===== config.mk =====
export PLATFORM = ihp-sg13g2
export DESIGN_NAME = flopdiv_seq_flat
export DESIGN_NICKNAME = d
export VERILOG_FILES = /design/src/rtl/flopdiv_seq_if.sv /design/src/rtl/flopdiv_seq.sv /design/src/flat_wrapper.sv
export SDC_FILE = /design/constraint.sdc
export NUM_CORES = 1
export LEC_CHECK = 0
export ABC_AREA = 0
export BUFFER_PORTS_ARGS = -buffer_cell sg13g2_buf_2
export CELL_PAD_IN_SITES_DETAIL_PLACEMENT = 2
export CELL_PAD_IN_SITES_GLOBAL_PLACEMENT = 2
export CORE_ASPECT_RATIO = 0.6
export CORE_MARGIN = 22
export CORE_UTILIZATION = 35
export CTS_CLUSTER_SIZE = 7
export DETAILED_ROUTE_END_ITERATION = 6
export PLACE_DENSITY_LB_ADDON = 0.1
export SLEW_MARGIN = 25
export SYNTH_ARGS = -nofsm -noshare
export SYNTH_HDL_FRONTEND = slang
export SYNTH_SLANG_ARGS = --single-unit
export TNS_END_PERCENT = 1

===== constraint.sdc =====
create_clock -name clk -period 2.8 [get_ports clk]
set_clock_uncertainty 0.05 [all_clocks]
set_input_delay 0 -clock clk [delete_from_list [all_inputs] [get_ports clk]]
set_output_delay 0 -clock clk [all_outputs]
set_load 0.01 [all_outputs]

===== src/rtl/flopdiv_seq_if.sv =====
// Start/busy/done bus of the FP32 divider: operands in, quotient and exception flags out.
// The master drives start and operands; the slave (divider) returns status and result.
interface flopdiv_seq_if;
  logic        start;
  logic [31:0] dividend;
  logic [31:0] divisor;
  logic        busy;
  logic        done;
  logic [31:0] result;
  logic        div_zero;
  logic        invalid;

  modport master (
    output start, dividend, divisor,
    input  busy, done, result, div_zero, invalid
  );

  modport slave (
    input  start, dividend, divisor,
    output busy, done, result, div_zero, invalid
  );
endinterface


===== src/rtl/flopdiv_seq.sv =====
// Iterative FP32 divider (restoring, 1 quotient bit/cycle, FTZ, canonical NaN); done 27 edges after capture
// (2 for specials), start ignored while busy. FLOPDIV_ROUND_NEAREST_EN: guard+sticky RNE, 28 edges.
module flopdiv_seq (
  input  logic         clk,
  input  logic         rst,
  flopdiv_seq_if.slave bus
);

`ifdef FLOPDIV_ROUND_NEAREST_EN
  localparam int QW = 26;
`else
  localparam int QW = 25;
`endif
  localparam logic [4:0] ITER_LAST = 5'(QW - 1);

  typedef enum logic [1:0] {IDLE, DIVIDE, NORM} state_t;

  state_t             r_state;
  state_t             w_state_nxt;
  logic               r_sign;
  logic signed [9:0]  r_e;
  logic [23:0]        r_m2;
  logic [24:0]        r_rem;
  logic [QW-1:0]      r_q;
  logic [4:0]         r_cnt;
  logic               r_phase;
  logic               r_spec;
  logic [31:0]        r_spec_res;
  logic               r_spec_dz;
  logic               r_spec_inv;
  logic [22:0]        r_frac;
  logic [31:0]        r_result;
  logic               r_done;
  logic               r_dz;
  logic               r_inv;

  // Operand classification on the capture cycle
  logic [7:0]  w_e1, w_e2;
  logic [22:0] w_f1, w_f2;
  logic        w_s;
  logic        w_z1, w_z2, w_n1, w_n2, w_i1, w_i2;
  logic        w_is_spec;
  logic [31:0] w_spec_res;
  logic        w_spec_dz;
  logic        w_spec_inv;
  logic signed [9:0] w_e_calc;
  logic        w_start_ok;

  assign w_e1 = bus.dividend[30:23];
  assign w_e2 = bus.divisor[30:23];
  assign w_f1 = bus.dividend[22:0];
  assign w_f2 = bus.divisor[22:0];
  assign w_s  = bus.dividend[31] ^ bus.divisor[31];
  assign w_z1 = (w_e1 == 8'd0);
  assign w_z2 = (w_e2 == 8'd0);
  assign w_n1 = (w_e1 == 8'hFF) && (w_f1 != 23'd0);
  assign w_n2 = (w_e2 == 8'hFF) && (w_f2 != 23'd0);
  assign w_i1 = (w_e1 == 8'hFF) && (w_f1 == 23'd0);
  assign w_i2 = (w_e2 == 8'hFF) && (w_f2 == 23'd0);
  assign w_e_calc   = $signed({2'b00, w_e1}) - $signed({2'b00, w_e2}) + 10'sd127;
  assign w_start_ok = bus.start && (r_state == IDLE);

  always_comb begin
    w_is_spec  = 1'b1;
    w_spec_res = {w_s, 31'd0};
    w_spec_dz  = 1'b0;
    w_spec_inv = 1'b0;
    if (w_n1 || w_n2 || (w_z1 && w_z2) || (w_i1 && w_i2)) begin
      w_spec_res = {w_s, 8'hFF, 23'h7FFFFF};
      w_spec_inv = 1'b1;
    end else if (w_i1 || w_z2) begin
      w_spec_res = {w_s, 8'hFF, 23'd0};
      w_spec_dz  = w_z2;
    end else if (w_z1 || w_i2) begin
      w_spec_res = {w_s, 31'd0};
    end else begin
      w_is_spec = 1'b0;
    end
  end

  // Restoring step: remainder stays below m2 after subtraction, so 24 bits survive the shift
  logic        w_ge;
  logic [24:0] w_rem_sub;
  logic [24:0] w_rem_nxt;

  assign w_ge      = (r_rem >= {1'b0, r_m2});
  assign w_rem_sub = w_ge ? (r_rem - {1'b0, r_m2}) : r_rem;
  assign w_rem_nxt = {w_rem_sub[23:0], 1'b0};

  logic [22:0]       w_frac;
  logic signed [9:0] w_e_norm;

`ifdef FLOPDIV_ROUND_NEAREST_EN
  logic [23:0]       w_m24;
  logic              w_guard;
  logic              w_sticky;
  logic              w_inc;
  logic [24:0]       w_sum;
  logic signed [9:0] w_e_pre;

  always_comb begin
    if (r_q[25]) begin
      w_m24    = r_q[25:2];
      w_guard  = r_q[1];
      w_sticky = r_q[0] || (r_rem != 25'd0);
      w_e_pre  = r_e;
    end else begin
      w_m24    = r_q[24:1];
      w_guard  = r_q[0];
      w_sticky = (r_rem != 25'd0);
      w_e_pre  = r_e - 10'sd1;
    end
    w_inc = w_guard && (w_sticky || w_m24[0]);
    w_sum = {1'b0, w_m24} + {24'd0, w_inc};
    if (w_sum[24]) begin
      w_frac   = w_sum[23:1];
      w_e_norm = w_e_pre + 10'sd1;
    end else begin
      w_frac   = w_sum[22:0];
      w_e_norm = w_e_pre;
    end
  end
`else
  always_comb begin
    if (r_q[24]) begin
      w_frac   = r_q[23:1];
      w_e_norm = r_e;
    end else begin
      w_frac   = r_q[22:0];
      w_e_norm = r_e - 10'sd1;
    end
  end
`endif

  logic [31:0] w_packed;

  always_comb begin
    if (r_e >= 10'sd255) begin
      w_packed = {r_sign, 8'hFF, 23'd0};
    end else if (r_e <= 10'sd0) begin
      w_packed = {r_sign, 31'd0};
    end else begin
      w_packed = {r_sign, r_e[7:0], r_frac};
    end
  end

  always_ff @(posedge clk or posedge rst) begin
    if (rst) begin
      r_state <= IDLE;
    end else begin
      r_state <= w_state_nxt;
    end
  end

  always_comb begin
    w_state_nxt = r_state;
    case (r_state)
      IDLE:    if (w_start_ok) w_state_nxt = w_is_spec ? NORM : DIVIDE;
      DIVIDE:  if (r_cnt == ITER_LAST) w_state_nxt = NORM;
      NORM:    if (r_phase) w_state_nxt = IDLE;
      default: w_state_nxt = IDLE;
    endcase
  end

  // NORM spans two cycles: normalise/round into r_e/r_frac, then range-check and publish
  always_ff @(posedge clk or posedge rst) begin
    if (rst) begin
      r_sign     <= 1'b0;
      r_e        <= 10'sd0;
      r_m2       <= 24'd0;
      r_rem      <= 25'd0;
      r_q        <= '0;
      r_cnt      <= 5'd0;
      r_phase    <= 1'b0;
      r_spec     <= 1'b0;
      r_spec_res <= 32'd0;
      r_spec_dz  <= 1'b0;
      r_spec_inv <= 1'b0;
      r_frac     <= 23'd0;
      r_result   <= 32'd0;
      r_done     <= 1'b0;
      r_dz       <= 1'b0;
      r_inv      <= 1'b0;
    end else begin
      r_done <= 1'b0;
      case (r_state)
        IDLE: begin
          if (w_start_ok) begin
            r_sign     <= w_s;
            r_e        <= w_e_calc;
            r_m2       <= {1'b1, w_f2};
            r_rem      <= {2'b01, w_f1};
            r_q        <= '0;
            r_cnt      <= 5'd0;
            r_phase    <= 1'b0;
            r_spec     <= w_is_spec;
            r_spec_res <= w_spec_res;
            r_spec_dz  <= w_spec_dz;
            r_spec_inv <= w_spec_inv;
          end
        end
        DIVIDE: begin
          r_rem <= w_rem_nxt;
          r_q   <= {r_q[QW-2:0], w_ge};
          r_cnt <= r_cnt + 5'd1;
        end
        NORM: begin
          if (!r_phase) begin
            r_phase <= 1'b1;
            if (!r_spec) begin
              r_frac <= w_frac;
              r_e    <= w_e_norm;
            end
          end else begin
            r_phase  <= 1'b0;
            r_done   <= 1'b1;
            r_result <= r_spec ? r_spec_res : w_packed;
            r_dz     <= r_spec && r_spec_dz;
            r_inv    <= r_spec && r_spec_inv;
          end
        end
        default: ;
      endcase
    end
  end

  assign bus.busy     = (r_state != IDLE);
  assign bus.done     = r_done;
  assign bus.result   = r_result;
  assign bus.div_zero = r_dz;
  assign bus.invalid  = r_inv;

endmodule


===== src/flat_wrapper.sv =====
// flat-port wrapper written by rule: the top's interface ports become plain ports
module flopdiv_seq_flat 
  (clk, rst, bus_start, bus_dividend, bus_divisor, bus_busy, bus_done, bus_result, bus_div_zero, bus_invalid);
  flopdiv_seq_if bus_i ();
  input  logic clk;
  input  logic rst;
  input wire logic [$bits(bus_i.start)-1:0] bus_start;
  input wire logic [$bits(bus_i.dividend)-1:0] bus_dividend;
  input wire logic [$bits(bus_i.divisor)-1:0] bus_divisor;
  output wire logic [$bits(bus_i.busy)-1:0] bus_busy;
  output wire logic [$bits(bus_i.done)-1:0] bus_done;
  output wire logic [$bits(bus_i.result)-1:0] bus_result;
  output wire logic [$bits(bus_i.div_zero)-1:0] bus_div_zero;
  output wire logic [$bits(bus_i.invalid)-1:0] bus_invalid;
  assign bus_i.start = bus_start;
  assign bus_i.dividend = bus_dividend;
  assign bus_i.divisor = bus_divisor;
  assign bus_busy = bus_i.busy;
  assign bus_done = bus_i.done;
  assign bus_result = bus_i.result;
  assign bus_div_zero = bus_i.div_zero;
  assign bus_invalid = bus_i.invalid;
  flopdiv_seq u_core (.clk(clk), .rst(rst), .bus(bus_i));
endmodule

Yosys cells after proc, flatten, opt, wreduce, memory -nomap -nowiden
Cells that the tools add are included.
Widths: inputs -> output; s select.
{"block": "op_classes", "addsub": 5, "magnitude_cmp": 3, "n_eq_ne": 11, "muxes": 34, "bitwise_logic": 3, "reduce_logical": 31}
{"cell": "$mux 31", "n": 4}
{"cell": "$pmux 25 s2", "n": 2}
{"cell": "$mux 25", "n": 2}
{"cell": "$logic_not 23->1", "n": 2}
{"cell": "$reduce_bool 23->1", "n": 2}
{"cell": "$mux 10", "n": 4}
{"cell": "$mux 32", "n": 1}
{"cell": "$ge 25x24->1", "n": 1}
{"cell": "$mux 24", "n": 1}
{"cell": "$sub 24x24->24", "n": 1}
{"cell": "$mux 23", "n": 1}
{"cell": "$pmux 10 s2", "n": 1}
{"cell": "$eq 8x8->1 const B", "n": 2}
{"cell": "$logic_not 8->1", "n": 2}
{"cell": "$add 10x8->10 const B", "n": 1}
{"cell": "$ge 10x9->1 const B", "n": 1}
{"cell": "$le 10x1->1 const B", "n": 1}
{"cell": "$mux 1", "n": 10}
{"cell": "$pmux 5 s2", "n": 1}
{"cell": "$sub 10x2->10 const B", "n": 1}
{"cell": "$logic_and 1x1->1", "n": 9}
{"cell": "$sub 8x8->9", "n": 1}
{"cell": "$mux 2", "n": 4}
{"cell": "$reduce_and 2->1", "n": 4}
{"cell": "other kinds (16)", "n": 28}
{"block": "word_totals", "ff_bits": 186, "inputBits": 67, "output_inout_bits": 36}

Depth between registers and ports, before layout
Gate-level depths: netlist of run 1.
{"block": "depth", "word_depth": 9, "mapped_depth": 14, "mapped_depth_nobuf": 10}

Worst setup path before layout of run 1
OpenSTA, ideal clock, no wires.
{"block": "synth_path", "kind": "register to register", "from": "register u_core.r_rem[10]", "to": "register u_core.r_rem[17]", "setup_ns": 0.128, "t_arrival_ns": 1.642, "t_required_ns": 2.622, "setup_slack_ns": 0.981, "stages_incl_launch_ff": 15, "path_buffers": 4, "period_less_slack_ns": 1.819, "cell_sequence": "dfrbpq_1 > buf_8 > xnor2_1 > and3_1 > buf_8 > a221oi_1 > or3_2 > a21oi_1 > nor3_2 > a221oi_1 > buf_8 > or2_1 > buf_8 > a21o_1 > nand3_1"}
{"block": "synth_via", "elab_chain_cells": 3, "elab_cells_between_ends": 4, "classes_between": "add/sub: 1; order compare: 1; mux: 2"}
{"item": "start, declared", "line_no": "flopdiv_seq.sv:23", "text": "logic [24:0] r_rem;"}
{"item": "start signal, assigned", "line_no": "flopdiv_seq.sv:192", "text": "r_rem <= {2'b01, w_f1};"}
{"item": "start signal, assigned", "line_no": "flopdiv_seq.sv:203", "text": "r_rem <= w_rem_nxt;"}
{"item": "$sub 24x24->24 / $ge 25x24->1 (equally long branches)", "line_no": "flopdiv_seq.sv:87, flopdiv_seq.sv:86"}
{"item": "$mux 24 (*)", "line_no": "flopdiv_seq.sv:87", "text": "assign w_rem_sub = w_ge ? (r_rem - {1'b0, r_m2}) : r_rem;"}
{"item": "$pmux 25 s2 (*)", "line_no": "flopdiv_seq.sv:186", "text": "case (r_state)"}
Mark *: on every way between the ends. The rest lies on a longest branch, timed or not.
A chain may end at the register's enable or synchronous reset.

Final worst setup path of run 1
{"block": "layout_path", "from": "register u_core.r_rem[4]", "to": "register u_core.r_rem[1]"}
{"block": "layout_via", "elab_chain_cells": 3}
{"item": "$ge 25x24->1", "line_no": "flopdiv_seq.sv:86", "text": "assign w_ge = (r_rem >= {1'b0, r_m2});"}
{"item": "$mux 24", "line_no": "flopdiv_seq.sv:87"}
{"item": "$pmux 25 s2", "line_no": "flopdiv_seq.sv:186"}
No other way between the ends.

==> metrics.cfg, run 1 <==
[grt]
antenna_found_initial = 0
grt_usage_pct = 8.130
grt_pass1_vias = 9576
grt_pass1_wl_um = 65900
grt_overflow_total = 0
grt_max_degree = 17

[floorplan]
die_h_um = 213.0
die_x_um = 325.7
placementRows = 44
core_um2 = 46780
dieArea_um2 = 69370
boundaryPins = 103
tap_cells = 0
initial_core_util_pct = 35.62

[cts]
clk_pin_slew_ns = 0.02
cts_tree = done
cts_setup_buffers = 0
clockRootBuffer = buf_16
cts.sinks = 155
htreeDepth = 5
cts_made_buffers = 49
clk_latency_ns = 0.30
clock_path_buffers = 3

[timing]
drv_fanout = 1
fmax_mhz = 398.3
fin_ws_ns = 0.2895
setup_viol_count_final = 0
hold_viol_final = 0
tightest_slew_ns = 0.5079
min_period_over_period_pct = 89.66
setup-tns-final_ns = 0
slew_violations = 0
slew_headroom_pct = 79.74
fin_crit_ns = 2.511
grt_setup_unrepaired = false

[finish]
fin_nets = 1393
final_cell_mix = 155 x dfrbpq_1, 124 x o21ai_1, 110 x inv_1, 110 x buf_2, 107 x nand2_1
finalNonFillerCells = 1329
diodes = 0
stdcell_area_um2 = 20470
area_growth_pct = 22.87
num-fill-cells = 3085
layout_commonest_cell = dfrbpq_1
drive_gt1_share_pct = 12.87

[hold_path]
holdPathStages = 5
hp-class = in -> reg

[placed_design]
post-place-ws_ns = 0.3237
hpwl_um = 32880
dpl-instance-area_um2 = 17450
dp_cells = 1228
io_buffers = 102
gp_congestion = 0.5138

[pwr]
switching_share_pct = 30.33
p_switching_mw = 3.489
pwr-share-clk_pct = 30.3
p_per_area_nw_per_um2 = 562.0
internal_power_mw = 8.013
leakagePower_nw = 1751
p_total_mw = 11.50
seq_power_share_pct = 39.3
vdd_ir_drop_max_uv = 7752
pwr-share-comb_pct = 30.4

[critical_path]
end_kind = flip-flop
crit_slowest_cell = a221oi_1
critPathMaxFanout = 8
r2r_cells = 12
crit_arrival_ns = 2.61
cpMostUsedCell = a221oi_1
start_kind = flip-flop
path_buf_inv = 2
required_ns = 2.90
critical-path-top-delay-family = compound AO/OA/AOI/OAI gates
path_cells = nor2b_1 -> o21ai_1 -> a221oi_1 -> a21oi_2 -> nor4_2 -> nor3_2 -> a221oi_1 -> buf_2 -> buf_1 -> o21ai_1 -> xor2_1 -> a221oi_1
crit_path_max_incr_delay_ns = 0.45
path_class = reg -> reg
path_depth = 12

[logic_synthesis]
synth_top_area_share_pct = 45.58
synth_top_area_cell = dfrbpq_1
synth_cell_type_count = 36
seq_area_frac_synth_pct = 45.58
synthCells = 1116
synth_flop_cell = dfrbpq_1
syn_avg_cell_area_um2 = 14.93
ys.warnings.count = 1
synthTopCellsByArea = dfrbpq_1 46%, o21ai_1 6.8%, nand2_1 4.7%
synth.cell_area_um2 = 16660
synth_nets = 1183
synth_seq_cells = 155

[detailed_routing]
routed_wl_um = 43140
ant_nets = 0
drt_pre_antenna_iters = 4
drcViolationCount = 0
wire_per_inst_um = 32.46
drtIter0Drc = 256
vias = 8406
viasPerCell = 6.325

[outcome]
violations = fanout limit
status = complete, but fails checks

[job]
maxCapViolations = 0

-- power groups by stage --
stage          logic (mW)  registers, mW  clock network, mW
2_1_floorplan        3.00           4.23                  0
3_3_place_gp         3.33           4.52                  0
3_5_place_dp         3.41           4.54                  0
4_1_cts              3.50           4.52               3.50
5_1_grt              3.91           4.60               3.62
6_report             3.50           4.52               3.49
-- worst paths after layout --
path                                                          to  slack [ns]                          from
min in group asynchronous       u_core.bus.result[1]$_DFFE_PP0P_        0.10                           rst
worst max-delay path                 u_core.r_rem[1]$_DFFE_PP0P_        0.29   u_core.r_rem[4]$_DFFE_PP0P_
max in group asynchronous             u_core.r_q[13]$_DFFE_PP0P_        1.97                           rst
worst max register to register       u_core.r_rem[1]$_DFFE_PP0P_        0.29   u_core.r_rem[4]$_DFFE_PP0P_
worst min register to register      u_core.r_frac[6]$_DFFE_PP0P_        0.23  u_core.r_frac[6]$_DFFE_PP0P_
worst min-delay path                u_core.r_rem[14]$_DFFE_PP0P_        0.02              bus_dividend[14]
-- state kept, by name (all words and copies together), names as in the netlist --
signal,count
u_core.r_spec_dz,1
u_core.r_cnt,5
u_core.r_spec_res,3
u_core.r_phase,1
u_core.bus.div_zero,1
u_core.bus.invalid,1
u_core.bus.done,1
u_core.r_state,2
u_core.r_rem,25
u_core.r_q,25
u_core.r_frac,23
u_core.r_spec,1
u_core.r_m2,24
u_core.r_e,10
u_core.bus.result,32
-- stage by stage --
stage / utilization [%] / hold slack [ns]
CTS: 43.76 / 0.004923
global placement: 37.31 / 0.1187
floorplan: - / 0.04557
global route: 43.76 / 0.01671
finish: 43.76 / 0.02035
detailed placement: 37.31 / 0.1246
-- synth_stat cells (3+ instances only) --
library cell,number
o21ai_1,124
and3_1,5
buf_1,62
nand2b_1,47
a221oi_1,13
or4_1,4
a21o_1,14
buf_8,4
dfrbpq_1,155
mux2_1,21
inv_1,106
nor2b_1,50
nor4_1,20
a21oi_1,67
nand2_1,107
nand3_1,25
nor4_2,3
buf_2,12
nor3_1,38
nor2_1,45
buf_4,8
or2_1,11
xnor2_1,25
and2_1,11
nand4_1,23
nand3b_1,6
or3_1,4
xor2_1,25
a22oi_1,71
nor3_2,3
-- kinds of logic (layout without fill, tap and decap cells) --
family | Yosys count | count (layout) | synth area share [%]
compound gates | 290 | 290 | 17.31
xor+xnor | 50 | 50 | 4.357
buf+inv | 194 | 407 | 8.626
flops | 155 | 155 | 45.58
mux | 21 | 21 | 2.287
simple gates | 406 | 406 | 21.84
-- tightest hold or removal path: stages --
cell,delay [ns]
buf_2,0.10
inv_1,0.04
nor3_1,0.04
a21oi_1,0.05
nand4_1,0.08
-- routing by layer --
metal	wire length [µm]	part of all wire [%]	vias up	GRT usage, %
Metal1	-	-	4363	-
Metal2	21280	49	3993	18.02
Metal3	21540	50	50	14.79
Metal4	317	0.73	0	0
Metal5	0	0	-	0
-- what timing repair did --
| action | 4_1_cts | 5_1_grt |
|---|---|---|
| resized for setup | 0 | 0 |
| hold buffers | 47 | 0 |
| endpoints found under the hold margin | 47 | 0 |
-- cell type report --
type                            count  area [µm²]  share of cell area [%]
Clock buffer                       49        2223                   10.86
Clock inverter                      5       27.22                  0.1329
Inverter                          106       578.8                   2.827
Multi-Input combinational cell    767        7631                   37.28
Sequential cell                   155        7593                   37.09
Timing Repair Buffer              247        2419                   11.81
Power figures use the tool's default switching activity.
==> run 2, diff against run 1 <==
==> constraint.sdc (replaced) <==
create_clock -name clk -period 2.8 [get_ports clk]
set_clock_uncertainty 0.05 [all_clocks]
set_input_delay 0.42 -clock clk [delete_from_list [all_inputs] [get_ports clk]]
set_output_delay 0.42 -clock clk [all_outputs]
set_load 0.01 [all_outputs]
==> metrics.cfg, run 2 (same netlist as run 1, synthesis figures left out) <==
[outcome]
status = complete, but fails checks
violations = fanout limit

[critical_path]
path_class = reg -> reg
endpoint = u_core.r_rem[1]$_DFFE_PP0P_
reg2reg_slack_ns = 0.48  ; +0.19 ns
critPathMaxFanout = 8  ; unchanged
r2r_cells = 12  ; unchanged
end_kind = flip-flop
crit_arrival_ns = 2.42  ; -0.19 ns
start_kind = flip-flop
required_ns = 2.90  ; about the same
rr_startpoint = u_core.r_rem[7]$_DFFE_PP0P_
cp-startpoint = u_core.r_rem[7]$_DFFE_PP0P_
worstReg2RegEnd = u_core.r_rem[1]$_DFFE_PP0P_

[finish]
stdcell_area_um2 = 19730  ; -3.6%
diodes = 0  ; unchanged
fin_nets = 1347  ; -3.3%
final_cell_mix = 155 x dfrbpq_1, 124 x o21ai_1, 110 x inv_1
layout_commonest_cell = dfrbpq_1
area_growth_pct = 18.41
drive_gt1_share_pct = 13.25  ; +0.38 points
largest_reg_flops = 32  ; unchanged
num-fill-cells = 3081  ; -0.13%

[floorplan]
core_um2 = 46780  ; unchanged
initial_core_util_pct = 35.62  ; unchanged
boundaryPins = 103  ; unchanged
die_x_um = 325.7  ; unchanged
tap_cells = 0  ; unchanged
dieArea_um2 = 69370  ; unchanged
die_h_um = 213.0  ; unchanged
placementRows = 44  ; unchanged

[pwr]
leakagePower_nw = 1792  ; +2.3%
vdd_ir_drop_max_uv = 7843  ; +1.2%
p_per_area_nw_per_um2 = 579.7  ; +3.1%

[placed_design]
hpwl_um = 32740  ; -0.40%
io_buffers = 102  ; unchanged
dpl-instance-area_um2 = 17460  ; about the same
gp_congestion = 0.5083  ; -1.1%
post-place-ws_ns = 0.2593  ; -0.06435 ns

[cts]
cts_made_buffers = 49  ; unchanged
clockRootBuffer = buf_16
clk_pin_slew_ns = 0.02  ; about the same
clk_latency_ns = 0.29  ; about the same
cts.sinks = 155  ; unchanged
hold_buffers = 0  ; -100%
htreeDepth = 5  ; unchanged
cts_setup_buffers = 0  ; unchanged
ctsResizeCount = 0  ; unchanged
cts_tree = done
clock_path_buffers = 3  ; unchanged

[timing]
slew_headroom_pct = 80.20  ; +0.46 points
min_period_over_period_pct = 83.02  ; -6.6 points
setup_viol_count_final = 0  ; unchanged
fmax_mhz = 430.2  ; +8.0%
hold_viol_final = 0  ; unchanged
fin_ws_ns = 0.4755  ; +0.1860 ns
tightest_slew_ns = 0.4964  ; -0.01153 ns
setup-tns-final_ns = 0  ; unchanged
fin_crit_ns = 2.325  ; -0.1860 ns
grt_setup_unrepaired = false
slew_violations = 0  ; unchanged
drv_fanout = 1  ; unchanged

[detailed_routing]
drt_pre_antenna_iters = 4  ; unchanged
routed_wl_um = 41490  ; -3.8%
drcViolationCount = 0  ; unchanged
drtIter0Drc = 236  ; -7.8%
ant_nets = 0  ; unchanged
wire_per_inst_um = 32.34  ; -0.37%
viasPerCell = 6.349  ; +0.38%
vias = 8146  ; -3.1%

[hold_path]
hp-class = reg -> reg
hold_start = u_core.r_frac[14]$_DFFE_PP0P_

[grt]
grt_usage_pct = 7.868  ; -0.26 points
use_metal4_pct = 0  ; unchanged
grt_use_metal2_pct = 16.81  ; -1.2 points
grt_pass1_wl_um = 64090  ; -2.7%
use_metal3_pct = 14.81  ; about the same
grt_pass1_vias = 9443  ; -1.4%
grt.busiest_layer = Metal2
grt_max_degree = 17  ; unchanged
antenna_found_initial = 0  ; unchanged
grt_overflow_total = 0  ; unchanged

[job]
maxCapViolations = 0  ; unchanged

## run 2: routing by layer
| layer | wire (µm) | part of all wire (%) |
|---|---|---|
| Metal3 | 21270 | 51 |
| Metal2 | 20020 | 48 |
| Metal4 | 196 | 0.47 |
| Metal5 | 0 | 0 |
## run 2: area by class of cell
cell class | count | area [µm²] | share of cell area, %
repair buffers | 201 | 1677 | 8.497
clock inverters | 5 | 27.22 | 0.1379
flip-flops and latches | 155 | 7593 | 38.49
clock buffers | 49 | 2223 | 11.27
inverters | 106 | 578.8 | 2.934
multi-input cells | 767 | 7631 | 38.68
## run 2: critical path, stage by stage (launching register included)
cell and delay (ns):
dfrbpq_1 0.24, nand2b_1 0.16, o21ai_1 0.21, a221oi_1 0.18, or3_2 0.23, a21oi_1 0.10
nor3_2 0.08, a221oi_1 0.16, buf_1 0.24, buf_1 0.18, o21ai_1 0.10, xor2_1 0.11
a221oi_1 0.14
## run 2: stage by stage
stage / total power, mW / hold WS [ns] / instances / utilization [%]
after global placement: 7.853 / 0.2255 / 1227 / 37.33
after floorplan: 7.235 / 0.2121 / 1116 / -
final: 11.44 / 0.2301 / 1283 / 42.17
after detailed placement: 7.958 / 0.2289 / 1227 / 37.33
after CTS: 11.47 / 0.2147 / 1281 / 42.14
after global routing: 12.07 / 0.2197 / 1283 / 42.17
## run 2: power breakdown
part           internal (mW)  switching [mW]
combinational           1.47            1.98
clock                   2.54           0.929
sequential              3.98           0.538
## run 2: worst min path at each step
stage / endpoint / cells after the start
after floorplan: u_core.r_spec_res[31]$_DFFE_PP0P_ / 2
after global placement: u_core.r_spec_res[30]$_DFFE_PP0P_ / 2
after detailed placement: u_core.bus.result[15]$_DFFE_PP0P_ / 2
after CTS: u_core.r_m2[15]$_DFFE_PP0P_ / 3
after global routing: u_core.r_m2[15]$_DFFE_PP0P_ / 3
final: u_core.r_frac[14]$_DFFE_PP0P_ / 2
